===== config.mk =====
export PLATFORM = asap7
export DESIGN_NAME = i2s_transmitter
export DESIGN_NICKNAME = d
export VERILOG_FILES = /design/src/rtl/i2s_transmitter.sv
export SDC_FILE = /design/constraint.sdc
export NUM_CORES = 1
export LEC_CHECK = 0
export BUFFER_PORTS_ARGS = -buffer_cell BUFx4_ASAP7_75t_R
export CELL_PAD_IN_SITES_DETAIL_PLACEMENT = 0
export CELL_PAD_IN_SITES_GLOBAL_PLACEMENT = 2
export CORE_ASPECT_RATIO = 2
export CORE_MARGIN = 3
export CORE_UTILIZATION = 45
export CORNER = WC
export DETAILED_ROUTE_END_ITERATION = 6
export PLACE_DENSITY_LB_ADDON = 0.1
export SKIP_LAST_GASP = 1
export SLEW_MARGIN = 20
export SYNTH_ARGS = -nofsm -noshare
export SYNTH_HDL_FRONTEND = slang
export SYNTH_SLANG_ARGS = --single-unit

===== constraint.sdc =====
# times in ps, capacitances in fF
create_clock -name i_clock -period 1330 [get_ports i_clock]
set_input_delay 0 -clock i_clock [delete_from_list [all_inputs] [get_ports i_clock]]
set_output_delay 0 -clock i_clock [all_outputs]
set_load 2 [all_outputs]

===== src/rtl/i2s_transmitter.sv =====
// Philips I2S transmitter: derives SCLK/LRCLK from i_clock, double-buffers one
// stereo sample pair and flags underrun/overrun as single-cycle pulses.
`timescale 1ns/1ps
module i2s_transmitter #(
  parameter int DATA_WIDTH       = 24,
  parameter int SLOT_WIDTH       = 32,
  parameter int SCLK_HALF_PERIOD = 2
) (
  input  logic                  i_clock,
  input  logic                  i_reset,
  input  logic [DATA_WIDTH-1:0] i_data_left,
  input  logic [DATA_WIDTH-1:0] i_data_right,
  input  logic                  i_data_valid,
  output logic                  o_sclk,
  output logic                  o_lrclk,
  output logic                  o_sdata,
  output logic                  o_underrun,
  output logic                  o_overrun
);

  localparam int FRAME_LEN = 2 * SLOT_WIDTH;
  localparam int P_W       = $clog2(FRAME_LEN);
  localparam int H_W       = (SCLK_HALF_PERIOD > 1) ? $clog2(SCLK_HALF_PERIOD) : 1;
  localparam logic [H_W-1:0] H_MAX = H_W'(SCLK_HALF_PERIOD - 1);
  localparam logic [P_W-1:0] P_MAX = P_W'(FRAME_LEN - 1);

  logic [H_W-1:0]        h;
  logic [P_W-1:0]        p;
  logic [DATA_WIDTH-1:0] hold_left, hold_right;
  logic                  hold_full;
  logic [DATA_WIDTH-1:0] frame_left, frame_right;

  logic                  h_tick;
  logic                  sclk_fall;
  logic                  frame_load;
  logic [P_W-1:0]        p_next;
  logic                  slot_right;
  logic [31:0]           slot_k;
  logic [DATA_WIDTH-1:0] slot_word;
  logic                  bit_next;

  always_comb begin
    h_tick     = (h == H_MAX);
    sclk_fall  = h_tick && o_sclk;
    p_next     = (p == P_MAX) ? '0 : p + P_W'(1);
    frame_load = sclk_fall && (p == P_MAX);
    slot_right = (p_next >= P_W'(SLOT_WIDTH));
    slot_k     = slot_right ? (32'(p_next) - 32'(SLOT_WIDTH)) : 32'(p_next);
    slot_word  = slot_right ? frame_right : frame_left;
    // Position k in the slot carries word bit DATA_WIDTH-k; k=0 (I2S delay
    // bit) and k>DATA_WIDTH (padding) match no index and stay 0.
    bit_next   = 1'b0;
    for (int unsigned i = 0; i < DATA_WIDTH; i++) begin
      if (slot_k == DATA_WIDTH - i)
        bit_next = slot_word[i];
    end
  end

  always_ff @(posedge i_clock or posedge i_reset) begin
    if (i_reset) begin
      h           <= '0;
      p           <= '0;
      o_sclk      <= 1'b0;
      o_lrclk     <= 1'b0;
      o_sdata     <= 1'b0;
      o_underrun  <= 1'b0;
      o_overrun   <= 1'b0;
      hold_left   <= '0;
      hold_right  <= '0;
      hold_full   <= 1'b0;
      frame_left  <= '0;
      frame_right <= '0;
    end else begin
      o_underrun <= 1'b0;
      o_overrun  <= 1'b0;

      h <= h_tick ? '0 : h + H_W'(1);
      if (h_tick)
        o_sclk <= ~o_sclk;

      if (sclk_fall) begin
        p       <= p_next;
        o_lrclk <= slot_right;
        o_sdata <= bit_next;
      end

      if (frame_load) begin
        if (hold_full) begin
          frame_left  <= hold_left;
          frame_right <= hold_right;
        end else begin
          frame_left  <= '0;
          frame_right <= '0;
          o_underrun  <= 1'b1;
        end
      end

      // A strobe coinciding with a load refills the just-emptied buffer, so
      // full stays set and no overrun is reported.
      if (i_data_valid) begin
        hold_left  <= i_data_left;
        hold_right <= i_data_right;
        hold_full  <= 1'b1;
        if (hold_full && !frame_load)
          o_overrun <= 1'b1;
      end else if (frame_load) begin
        hold_full <= 1'b0;
      end
    end
  end

endmodule


== After elaboration in Yosys (flattened, before gate mapping) ==
Index checks and enable logic that the tools add are counted.

* Register bits after elaboration: 109
* Bits of input ports: 51
* Output and inout bits: 5
* Logic and storage cells: 83

* Add/sub/neg operators: 3
* $lt $le $gt $ge: 1
* Equality and inequality tests: 25
* Mux-type cells: 36
* Bitwise logic cells: 1
* Reduce and logical (&&, ||, !) cells: 5

{| class="wikitable"
|+ Operator list
! operator !! count
|-
| 32-bit by 5-bit == test with 1-bit output (second input constant) || 9
|-
| 32-bit by 4-bit == test with 1-bit output (second input constant) || 8
|-
| 32-bit by 3-bit == test with 1-bit output (second input constant) || 4
|-
| 24-bit two-way mux || 3
|-
| 32-bit by 2-bit == test with 1-bit output (second input constant) || 2
|-
| 32-bit by 1-bit == test with 1-bit output (second input constant) || 1
|-
| 32-bit two-way mux || 1
|-
| 1-bit two-way mux || 31
|-
| 6-bit by 6-bit subtractor with 7-bit output (second input constant) || 1
|-
| 6-bit by 1-bit adder with 6-bit output (second input constant) || 1
|-
| 6-bit == test (second input constant) || 1
|-
| 6-bit greater-or-equal comparator (second input constant) || 1
|-
| 6-bit two-way mux || 1
|-
| 1-bit logical AND || 3
|-
| 2-bit nonzero test || 1
|-
| 1-bit adder (second input constant) || 1
|-
| 1-bit zero test || 1
|-
| 1-bit inverter || 1
|}

== Depth between registers and ports, before layout ==
Gate-level depths: netlist of the first run.

* Word-level depth: 29
* Depth in mapped cells: 9
* Depth with buffers taken out: 7

== Least setup slack after synthesis of the first run ==
No wires, ideal clock.

* Path kind: register to register
* Start: reg p[4]
* End: reg o_sdata
* Library setup time: 12.6 ps
* Arrival: 534.3 ps
* Required time: 1,317.4 ps
* Setup slack: 783.0 ps
* Cell stages (with the launch flop): 10
* Path buffers: 2
* Clock period less this slack: 547.0 ps
* Cell sequence: DFFASRHQNx1 -> OR5x1 -> BUFx6f -> XNOR2x2 -> BUFx6f -> AND2x2 -> AOI211x1 -> OR4x1 -> OR5x1 -> OA31x2

* Longest elaborated chain between the ends: 29
* Elaborated cells between the ends (all ways): 55
* Those cells by class: 2 x add/sub; 1 x order compare; 25 x eq/ne; 27 x mux

{| class="wikitable"
|+ RTL lines
! what !! line !! text
|-
| start: declaration || 28 || <nowiki>logic [P_W-1:0] p;</nowiki>
|-
| start signal: assignment || 82 || <nowiki>p <= p_next;</nowiki>
|-
| 6-bit by 1-bit adder with 6-bit output or 6-bit == test (tied branches) || 45 || <nowiki>p_next = (p == P_MAX) ? '0 : p + P_W'(1);</nowiki>
|-
| 6-bit two-way mux (*) || 45 ||
|-
| 6-bit by 6-bit subtractor with 7-bit output or 6-bit greater-or-equal comparator (tied branches) || 48, 47 ||
|-
| 32-bit two-way mux || 48 || <nowiki>slot_k = slot_right ? (32'(p_next) - 32'(SLOT_WIDTH)) : 32'(p_next);</nowiki>
|-
| 32-bit by 5-bit == test with 1-bit output || 54 || <nowiki>if (slot_k == DATA_WIDTH - i)</nowiki>
|-
| 1-bit two-way mux (23 in a row) || 54 ||
|-
| 1-bit two-way mux (*) || 54 ||
|-
| end signal: assignment || 84 || <nowiki>o_sdata <= bit_next;</nowiki>
|-
| end: declaration || 16 || <nowiki>output logic o_sdata,</nowiki>
|}

Every way passes the cells marked *; elsewhere a longest branch is shown, timed or not.
A chain may end at the register's enable or synchronous reset.

== Worst setup path in the final report of the first run ==
* Start: reg p[0]
* End: reg o_sdata

The elaborated chain is that of the path after synthesis.

==> flow_metrics.tcl, run 1 <==
set metrics [dict create \
    p_per_area_nw_per_um2 1143 \
    syn-cell-area_sq_um 75.92 \
    routedWlPerCell_um 1.830 \
    startpoint "p[0]" \
    avgSynthCellArea_sq_um 0.1595 \
    core_sq_um 165.1 \
    multi_input_area_sq_um 31.19 \
    drc 0 \
    final_cell_count_no_fill 920 \
    routed_wl_mm 1.684 \
    grt_pass1_wl_mm 2.689 \
    grt.m3_usage 0.1297 \
    grt_pass1_vias 5398 \
    final_util 0.6226 \
    std_cell_rows 67 \
    insertedDiodeCount 0 \
    worstPathRequired_ps 1424 \
    min_period_ps 676.1 \
    skew_ps 8.499 \
    die_h_um 24.37 \
    fillers 901 \
    cp_num_cells 8 \
    cts_buffers 9 \
    grt-ovfl-total 0 \
    die_w_um 15.18 \
    clock-sinks 108 \
    area_delta_synth_final_pct 35.39 \
    postCtsSetupRepairBufs 0 \
    final_hold_viol_count 0 \
    clk_path_buf_depth 2 \
    path_common_cell "OR5x1" \
    worstMarginPinSlew_ps 233.1 \
    r2r_end "o_sdata" \
    p_comb_frac 0.181 \
    cp_cell_sequence "OR5x1 > XNOR2x1 > BUFx2 > NOR2x1 > OA21x2 > OR5x1 > OR5x1 > OA31x2" \
    dpl.hpwl_mm 1.284 \
    rr_worst_depth 8 \
    nets 832 \
    power_leakage_nw 1127 \
    p_sw_frac 0.3124 \
    routabilityCongestion 0.6117 \
    r2r-start "p[0]" \
    layout-drive-gt1-share 0.3995 \
    io_pins 56 \
    cp_max_fo 20 \
    r2r_slack_ps 654 \
    critPathCaptureType "flip-flop" \
    p_sw_uw 36.70 \
    vdd_drop_max_v 0.0004647 \
    cap_violations 0 \
    clock_power_share 0.330 \
    setup_tns_ps 0 \
    grt_busiest_layer "M3" \
    clk_pin_slew_ps 50 \
    worstSetupEndpoint "o_sdata" \
    critPathBufInv 1 \
    cts_tree "built" \
    register_area_sq_um 40.94 \
    ys_types 29 \
    cp.arrival_ps 770 \
    insertion_delay_ps 100 \
    maxSlewHeadroom 0.2717 \
    start_kind "flip-flop" \
    fmaxAchievable_mhz 1479 \
    grtUsageTotal 0.05687 \
    power.internal_uw 79.63 \
    drtIter0Drc 128 \
    via_per_inst 5.910 \
    cp_top_family "simple AND/OR/NAND/NOR gates" \
    rsz0062_at_grt "no" \
    ys_ff_latch 108 \
    m4_usage 0.02316 \
    yosysSeqAreaShare 0.5393 \
    grt_max_degree 65 \
    placed_cells 748 \
    clock_tree.root_cell "BUFx4" \
    maxSlewViolCount 0 \
    port-buffer-count 55 \
    ys_warn_count 1 \
    htreeDepth 3 \
    crit_type "flip-flop to flip-flop" \
    status "completed" \
    first_pass_iters 4 \
    slowest_stage "DFFASRHQNx1" \
    vias 5437 \
    ant_nets 0 \
    slowest_delay_ps 153 \
    fin_crit_sh 0.5084 \
    setup_viol 0 \
    pwr-share-seq 0.489 \
    hold_class "input pin to flip-flop" \
    grt_use_m2 0.09680 \
    syn_inst 476 \
    die_area_sq_um 370.0 \
    initial_core_util 0.4599 \
]
[repair_timing]
item | in CTS | in global routing
gates resized for setup | 0 | 0
hold endpoints to repair | 113 | 6
endpoints found under the setup margin | 0 | 0
hold buffers | 150 | 2
[synth_stat cells (all sizes together)]
master / n / share of area
OAI21: 50 / 0.077
NOR2: 7 / 0.0081
DFFASRHQN: 108 / 0.54
OR4: 6 / 0.0081
XOR2: 1 / 0.0021
INV: 22 / 0.013
AND3: 6 / 0.0069
AOI211: 4 / 0.0092
BUF: 35 / 0.036
TIEHI: 1 / 0.00058
AO22: 2 / 0.0035
AND5: 7 / 0.011
OR5: 5 / 0.0077
OR3: 53 / 0.061
AO221: 1 / 0.0019
NAND2: 79 / 0.091
AO32: 1 / 0.0015
XNOR2: 7 / 0.015
AO21: 4 / 0.0046
AND2: 10 / 0.012
OA31: 1 / 0.0029
AND4: 11 / 0.015
OR2: 3 / 0.0035
OA21: 52 / 0.070
[worst min path at each step]
stage	cells after the start	to	slack, ps	startpoint
4_1_cts	4	hold_right[14]	5	i_reset
6_report	5	hold_right[11]	14	i_data_right[11]
2_1_floorplan	1	o_overrun	0.6	i_data_valid
3_5_place_dp	2	o_overrun	46	i_data_valid
5_1_grt	5	hold_left[19]	7	i_data_left[19]
3_3_place_gp	2	o_overrun	45	i_data_valid
[cell families (layout without fill, tap and decap cells)]
logic type / after synthesis / after routing / share of synthesized area
AND/OR/NAND/NOR: 187 / 187 / 0.2234
AO/OA/AOI/OAI: 115 / 115 / 0.1703
flip-flops: 108 / 108 / 0.5393
buffers and inverters: 57 / 260 / 0.04936
XOR/XNOR: 8 / 8 / 0.01709
other: 1 / 108 / 0.0005761
[flip-flops by register name, indices dropped and copies added (netlist names)]
register	flops
h	1
o_sclk	1
hold_full	1
hold_left	24
o_sdata	1
hold_right	24
frame_left	24
frame_right	24
p	5
o_overrun	1
o_underrun	1
o_lrclk	1
[cells in the final DEF, fill, tap and decap left out, types with 2 or more instances in the layout]
cell	count
TIEHIx1	108
OAI21x1	50
AND3x1	6
INVx3	4
OR2x2	3
AND5x1	7
NOR2x1	7
NAND2x1	79
BUFx4	64
INVx1	19
AO21x1	4
AOI211x1	4
OR4x1	6
DFFASRHQNx1	108
AND2x2	10
OR5x1	5
AO22x1	2
XNOR2x2	6
INVx4	3
AND4x1	11
OR3x1	53
BUFx10	3
BUFx16f	2
BUFx6f	3
OA21x2	52
BUFx2	158
[worst register-to-register path, delay by kind of cell, from the launching register on]
| kind | cells | stage delay [ps] |
|---|---|---|
| and+or+nand+nor | 4 | 316 |
| DFF | 1 | 153 |
| buffers and inverters | 1 | 95 |
| AOI/OAI and AO/OA | 2 | 82 |
| xor gates and xnor gates | 1 | 26 |
[area by class of cell]
type,count,share of cell area
sequential,108,0.3983
multi-input combinational,310,0.3034
timing repair buffer,222,0.1840
tie,108,0.04596
tap,134,0.03801
clock inverter,7,0.01092
inverter,22,0.01050
clock buffer,9,0.008936
[metal layers]
layer,vias up,wire length (um)
M2,3052,511
M5,0,89
M3,210,938
M4,47,144
M6,0,0
M1,2128,-
M7,-,0
[power by group through the flow]
stage | Clock (mW) | Combinational, mW | Sequential, mW
finish | 0.0388 | 0.0212 | 0.0575
global route | 0.0416 | 0.0224 | 0.0577
CTS | 0.0397 | 0.0205 | 0.0575
detailed placement | 0 | 0.0134 | 0.0592
global placement | 0 | 0.0132 | 0.0592
floorplan | 0 | 0.00952 | 0.0590
[per-stage QoR]
step           setup WS (ps)  hold slack, ps  area (sq um)  power [mW]
6_report               653.9           14.30         102.8      0.1175
5_1_grt                639.0           6.505         102.8      0.1218
4_1_cts                664.0           4.787         101.6      0.1177
3_5_place_dp           665.4           45.77         88.62     0.07265
3_3_place_gp           675.6           44.94         87.98     0.07237
2_1_floorplan          783.0          0.6202         80.60     0.06852
No activity file was read; power rests on OpenSTA's default activity.
==> inputs of run 2 (changes only) <==
--- a/config.mk
+++ b/config.mk
@@ -10,7 +10,7 @@
 export CELL_PAD_IN_SITES_GLOBAL_PLACEMENT = 2
 export CORE_ASPECT_RATIO = 2
 export CORE_MARGIN = 3
-export CORE_UTILIZATION = 45
+export CORE_UTILIZATION = 38
 export CORNER = WC
 export DETAILED_ROUTE_END_ITERATION = 6
 export PLACE_DENSITY_LB_ADDON = 0.1
==> constraint.sdc (replaced) <==
# times in ps, capacitances in fF
create_clock -name i_clock -period 578 [get_ports i_clock]
set_input_delay 0 -clock i_clock [delete_from_list [all_inputs] [get_ports i_clock]]
set_output_delay 0 -clock i_clock [all_outputs]
set_load 2 [all_outputs]
==> run 2 against run 1 <==
Against the previous run: maximum frequency rose by 22%; highest routed layer unchanged; largest cell class unchanged; wire length is 1.4% higher; critical path type unchanged; combinational power is 130% higher; total power is 130% higher; sequential share of layout area hardly changed; non-clock buffer count is 3 higher.
==> flow_metrics.tcl, run 2 (synthesis results as in run 1) <==
set metrics [dict create \
    grt_pass1_wl_mm 2.762 \
    p_per_area_nw_per_um2 2613 \
    area_delta_synth_final_pct 35.55 \
    routabilityCongestion 0.6307 \
    die_area_sq_um 415.7 \
    grt_max_degree 66 \
    fin_crit_sh 0.9603 \
    drc 0 \
    rr_worst_depth 8 \
    slowest_delay_ps 99 \
    path_common_cell "OR5x1" \
    start_kind "flip-flop" \
    maxSlewHeadroom 0.2947 \
    layout-drive-gt1-share 0.4018 \
    maxSlewViolCount 0 \
    initial_core_util 0.3877 \
    final_hold_viol_count 0 \
    rsz0062_at_grt "no" \
    htreeDepth 3 \
    std_cell_rows 73 \
    grt_pass1_vias 5543 \
    crit_type "flip-flop to flip-flop" \
    placed_cells 765 \
    clk_pin_slew_ps 48 \
    r2r_end "o_sdata" \
    via_per_inst 5.912 \
    cp.arrival_ps 649 \
    slowest_stage "DFFASRHQNx1" \
    insertion_delay_ps 100 \
    worstPathRequired_ps 672 \
    hold_class "input pin to flip-flop" \
    dpl.hpwl_mm 1.257 \
    grt-ovfl-total 0 \
    skew_ps 8.598 \
    insertedDiodeCount 0 \
    setup_viol 0 \
    nets 835 \
    cp_max_fo 10 \
    status "completed" \
    power_leakage_nw 1114 \
    critPathCaptureType "flip-flop" \
    ant_nets 0 \
    r2r-start "p[1]" \
    cp_cell_sequence "OR5x1 > XNOR2x1 > BUFx6f > NAND2x1 > AND5x1 > OR5x1 > OR5x1 > OA31x2" \
    setup_tns_ps 0 \
    grtUsageTotal 0.05057 \
    cts_tree "built" \
    vdd_drop_max_v 0.001376 \
    routedWlPerCell_um 1.827 \
    startpoint "p[1]" \
    final_common_cell "BUFx2" \
    fmaxAchievable_mhz 1802 \
    die_w_um 15.99 \
    mostFrequentLayoutCells "BUFx2 (162), DFFASRHQNx1 (108), TIEHIx1 (108)" \
    core_sq_um 195.8 \
    worstMarginPinSlew_ps 225.7 \
    io_pins 56 \
    cts_buffers 9 \
    worstSetupEndpoint "o_sdata" \
    clock-sinks 108 \
    first_pass_iters 4 \
    routed_wl_mm 1.708 \
    final_cell_count_no_fill 935 \
    vias 5528 \
    r2r_slack_ps 23 \
    cap_violations 0 \
    clk_path_buf_depth 2 \
    die_h_um 25.99 \
    drtIter0Drc 85 \
    clock_tree.root_cell "BUFx4" \
    min_period_ps 555.1 \
    port-buffer-count 55 \
]
run 2: changes by cell type in the layout (fill, tap and decap cells not counted):
cell,before,now
BUFx5,0,3
INVx8,1,0
INVx5,0,2
BUFx3,1,2
CKINVDCx6p67,1,0
BUFx8,0,1
INVx3,4,2
BUFx10,3,0
INVx4,3,2
BUFx2,158,162
run 2: cell type report:
type	count	area [sq um]
Tie cell	108	4.724
Sequential cell	108	40.94
Clock buffer	12	1.239
Multi-Input combinational cell	310	31.19
Clock inverter	4	0.5978
Inverter	22	1.079
Timing Repair Buffer	225	18.88
Tap cell	146	4.257
Fill cell	1073	92.93
run 2: repair_timing:
| item | in CTS | in global routing |
|---|---|---|
| hold buffers | 150 | 2 |
| setup buffers | 0 | 0 |
| endpoints found under the hold margin | 113 | 7 |
| resized for setup | 0 | 0 |
run 2: metrics by stage:
stage	instance area (sq um)	total power, mW	setup slack (ps)	hold slack, ps	utilization
finish	102.9	0.2689	22.93	16.08	0.5255
global route	102.9	0.2790	13.89	8.975	0.5255
CTS	102.1	0.2698	25.34	7.792	0.5214
detailed placement	89.35	0.1660	31.20	48.14	0.4562
global placement	89.35	0.1656	34.73	46.87	0.4562
floorplan	80.60	0.1566	31.04	0.6202	-
run 2: worst min path at each step:
stage | from | endpoint | slack, ps | cells after the start
6_report | i_data_left[16] | hold_left[16] | 16 | 5
5_1_grt | i_data_left[16] | hold_left[16] | 9 | 5
4_1_cts | i_reset | hold_right[6] | 8 | 4
3_5_place_dp | i_data_valid | o_overrun | 48 | 2
3_3_place_gp | i_data_valid | o_overrun | 47 | 2
2_1_floorplan | i_data_valid | o_overrun | 0.6 | 1
run 2: power breakdown:
group,internal (mW),switching (mW),total [mW]
Clock,0.0327,0.0566,0.0893
Sequential,0.127,0.00501,0.132
Combinational,0.0283,0.0186,0.0477
Total,0.188,0.0802,0.269
run 2: layer usage:
metal / vias to the layer above / wire length (um) / track usage
M1: 2135 / - / -
M2: 3100 / 550 / 0.08883
M3: 240 / 913 / 0.1108
M4: 53 / 156 / 0.02279
M5: 0 / 88 / 0.02284
M6: 0 / 0 / 0
M7: - / 0 / 0
run 2: worst max-delay path: cells and delay by family, from the launching register on:
kind | cells | cell delay [ps]
AND/OR/NAND/NOR | 5 | 291
XOR/XNOR | 1 | 63
flip-flops | 1 | 99
AO/OA/AOI/OAI | 1 | 40
buffers and inverters | 1 | 55
==> inputs of run 3 (changes only) <==
--- a/config.mk
+++ b/config.mk
@@ -5,6 +5,7 @@
 export SDC_FILE = /design/constraint.sdc
 export NUM_CORES = 1
 export LEC_CHECK = 0
+export ABC_AREA = 1
 export BUFFER_PORTS_ARGS = -buffer_cell BUFx4_ASAP7_75t_R
 export CELL_PAD_IN_SITES_DETAIL_PLACEMENT = 0
 export CELL_PAD_IN_SITES_GLOBAL_PLACEMENT = 2
==> run 3 against run 2 <==
Against the previous run: count of clock-buffer cells in the layout grew 1; critical endpoint is now frame_left[10]; die area rose by 2.9%; final area is 2.4% higher; sequential share of layout area is 0.93 points lower; maximum frequency decreased by 1.4%; utilization is 0.60 points lower; setup slack got worse by 8.0 ps; area after synthesis increased by 4.2%.
==> flow_metrics.tcl, run 3 <==
set metrics [dict create \
    multi_input_area_sq_um 33.84 \
    mostFrequentLayoutCells "BUFx2 (161), DFFASRHQNx1 (108), TIEHIx1 (108)" \
    syn_inst 510 \
    cts_buffers 9 \
    clock_power_share 0.365 \
    placed_cells 798 \
    maxSlewHeadroom 0.3211 \
    final_cell_count_no_fill 966 \
    ys_ff_latch 108 \
    cp_cell_sequence "NOR3x1 > NAND3x2 > BUFx4 > NOR2x1 > BUFx5 > OAI21x1" \
    p_sw_frac 0.2903 \
    crit_type "flip-flop to flip-flop" \
    setup_tns_ps 0 \
    grt-ovfl-total 0 \
    insertedDiodeCount 0 \
    insertion_delay_ps 101 \
    synthTopCellsByArea "DFFASRHQNx1 (52%), OAI21x1 (10%), NOR2x1 (9.1%)" \
    ant_nets 0 \
    drc 0 \
    cp_max_fo 49 \
    worstPathRequired_ps 645 \
    ys_types 29 \
    synth_top_area_frac 0.5177 \
    grtUsageTotal 0.05033 \
    drtIter0Drc 121 \
    min_period_ps 563.1 \
    p_per_area_nw_per_um2 2574 \
    yosys.area.top_type "DFFASRHQNx1" \
    synth.most_common_cell "DFFASRHQNx1" \
    io_pins 56 \
    grt_pass1_wl_mm 2.751 \
    die_w_um 16.20 \
    std_cell_rows 74 \
    routed_wl_mm 1.729 \
    start_kind "flip-flop" \
    postCtsSetupRepairBufs 0 \
    setup_slack_ps 14.94 \
    area_delta_synth_final_pct 33.24 \
    cap_violations 0 \
    port-buffer-count 55 \
    clk_path_buf_depth 2 \
    fin_crit_sh 0.9742 \
    ys_warn_count 1 \
    slowest_delay_ps 127 \
    first_pass_iters 4 \
    worstMarginPinSlew_ps 217.2 \
    syn-cell-area_sq_um 79.08 \
    final_common_cell "BUFx2" \
    p_sw_uw 78.74 \
    die_area_sq_um 427.7 \
    status "completed" \
    fmaxAchievable_mhz 1776 \
    die_h_um 26.40 \
    routedWlPerCell_um 1.790 \
    power_uw 271.2 \
    initial_core_util 0.3899 \
    avgSynthCellArea_sq_um 0.1551 \
    grt_max_degree 60 \
    vias 5532 \
    routabilityCongestion 0.5632 \
    power_leakage_nw 1112 \
    synth_common_cells "DFFASRHQNx1 (108), NOR2x1 (82), OAI21x1 (69)" \
    cp_top_family "buffers and inverters" \
    cts_tree "built" \
    ys.flop_type "DFFASRHQNx1" \
    power.internal_uw 191.4 \
    grt_pass1_vias 5546 \
    vdd_drop_max_v 0.001390 \
    final_hold_viol_count 0 \
    via_per_inst 5.727 \
    clock-sinks 108 \
    skew_ps 7.264 \
    dpl.hpwl_mm 1.272 \
    fillers 1109 \
    dpl_worst_slack_ps 31.97 \
    yosysSeqAreaShare 0.5177 \
    htreeDepth 3 \
    critPathCaptureType "flip-flop" \
    hold_class "input pin to flip-flop" \
    rsz0062_at_grt "no" \
    async_reset_ff_frac 1.000 \
    cp.arrival_ps 630 \
    slowest_stage "DFFASRHQNx1" \
    p_comb_frac 0.165 \
    core_sq_um 202.8 \
    maxSlewViolCount 0 \
    setup_viol 0 \
    pwr-share-seq 0.470 \
    critPathBufInv 2 \
    register_area_sq_um 40.94 \
    layout-drive-gt1-share 0.3105 \
    clk_pin_slew_ps 45 \
    clock_tree.root_cell "BUFx4" \
    nets 865 \
]
-- run 3: cell count changes after synthesis, moves of 6 or more --
cell,before,now
NAND2x1,79,13
AOI21x1,0,22
AO21x1,4,58
AND2x2,10,2
OA21x2,52,1
XNOR2x2,6,0
OR4x1,6,0
AND4x1,11,3
AND5x1,7,14
NOR2x1,7,82
OAI21x1,50,69
-- run 3: final cells by class --
type,instances,area share
repair buffers,225,0.1750
flip-flops and latches,108,0.3885
multi-input cells,335,0.3212
clock inverters,2,0.001660
inverters,27,0.01190
clock buffers,13,0.01591
well taps,148,0.04096
tie cells,108,0.04483
-- run 3: power by group through the flow --
stage	sequential, mW	combinational [mW]	clock, mW
after global placement	0.131	0.0279	0
after global routing	0.128	0.0475	0.106
after CTS	0.128	0.0441	0.101
after detailed placement	0.131	0.0283	0
final	0.127	0.0447	0.0990
after floorplan	0.131	0.0194	0
-- run 3: repair_timing --
action                     4_1_cts  5_1_grt
setup endpoints to repair        0       22
resized for setup                0        1
hold buffers                   146        5
hold endpoints to repair       105        5
-- run 3: path summary, 6_finish.rpt --
| kind | cells past startpoint | slack, ps | startpoint | end |
|---|---|---|---|---|
| setup / recovery | 6 | 15 | p[1] | frame_left[10] |
| hold reg to reg | 1 | 82 | frame_left[22] | frame_left[22] |
| hold / removal | 5 | 10 | i_data_left[10] | hold_left[10] |
| min in group asynchronous | 5 | 26 | i_reset | hold_right[22] |
| max in group asynchronous | 6 | 357 | i_reset | frame_right[5] |
| setup reg to reg | 6 | 15 | p[1] | frame_left[10] |
-- run 3: worst reg2reg max path, stage by stage (launching register included) --
cell and delay, ps:
DFFASRHQNx1 127, NOR3x1 71, NAND3x2 41, BUFx4 85, NOR2x1 44, BUFx5 73, OAI21x1 87
-- run 3: per-layer routing --
metal | global-route usage | wire, um
M2 | 0.08778 | 561
M3 | 0.1101 | 939
M4 | 0.02313 | 135
M5 | 0.02323 | 92
M6 | 0 | 0
M7 | 0 | 0
-- run 3: stage by stage --
step	hold WS, ps	cell area [sq um]	utilization
6_report	10.40	105.4	0.5195
5_1_grt	0.1638	105.4	0.5195
4_1_cts	3.030	104.6	0.5159
3_5_place_dp	47.17	92.15	0.4543
3_3_place_gp	46.88	92.15	0.4543
2_1_floorplan	9.879	83.76	-
-- run 3: cell families (layout without fill, tap and decap cells) --
group	count (synthesis)	after routing	share of synthesized area
xor gates and xnor gates	5	5	0.01014
buffers and inverters	66	267	0.05383
DFF	108	108	0.5177
AOI/OAI and AO/OA	153	153	0.2054
and+or+nand+nor	177	177	0.2124
other	1	108	0.0005531
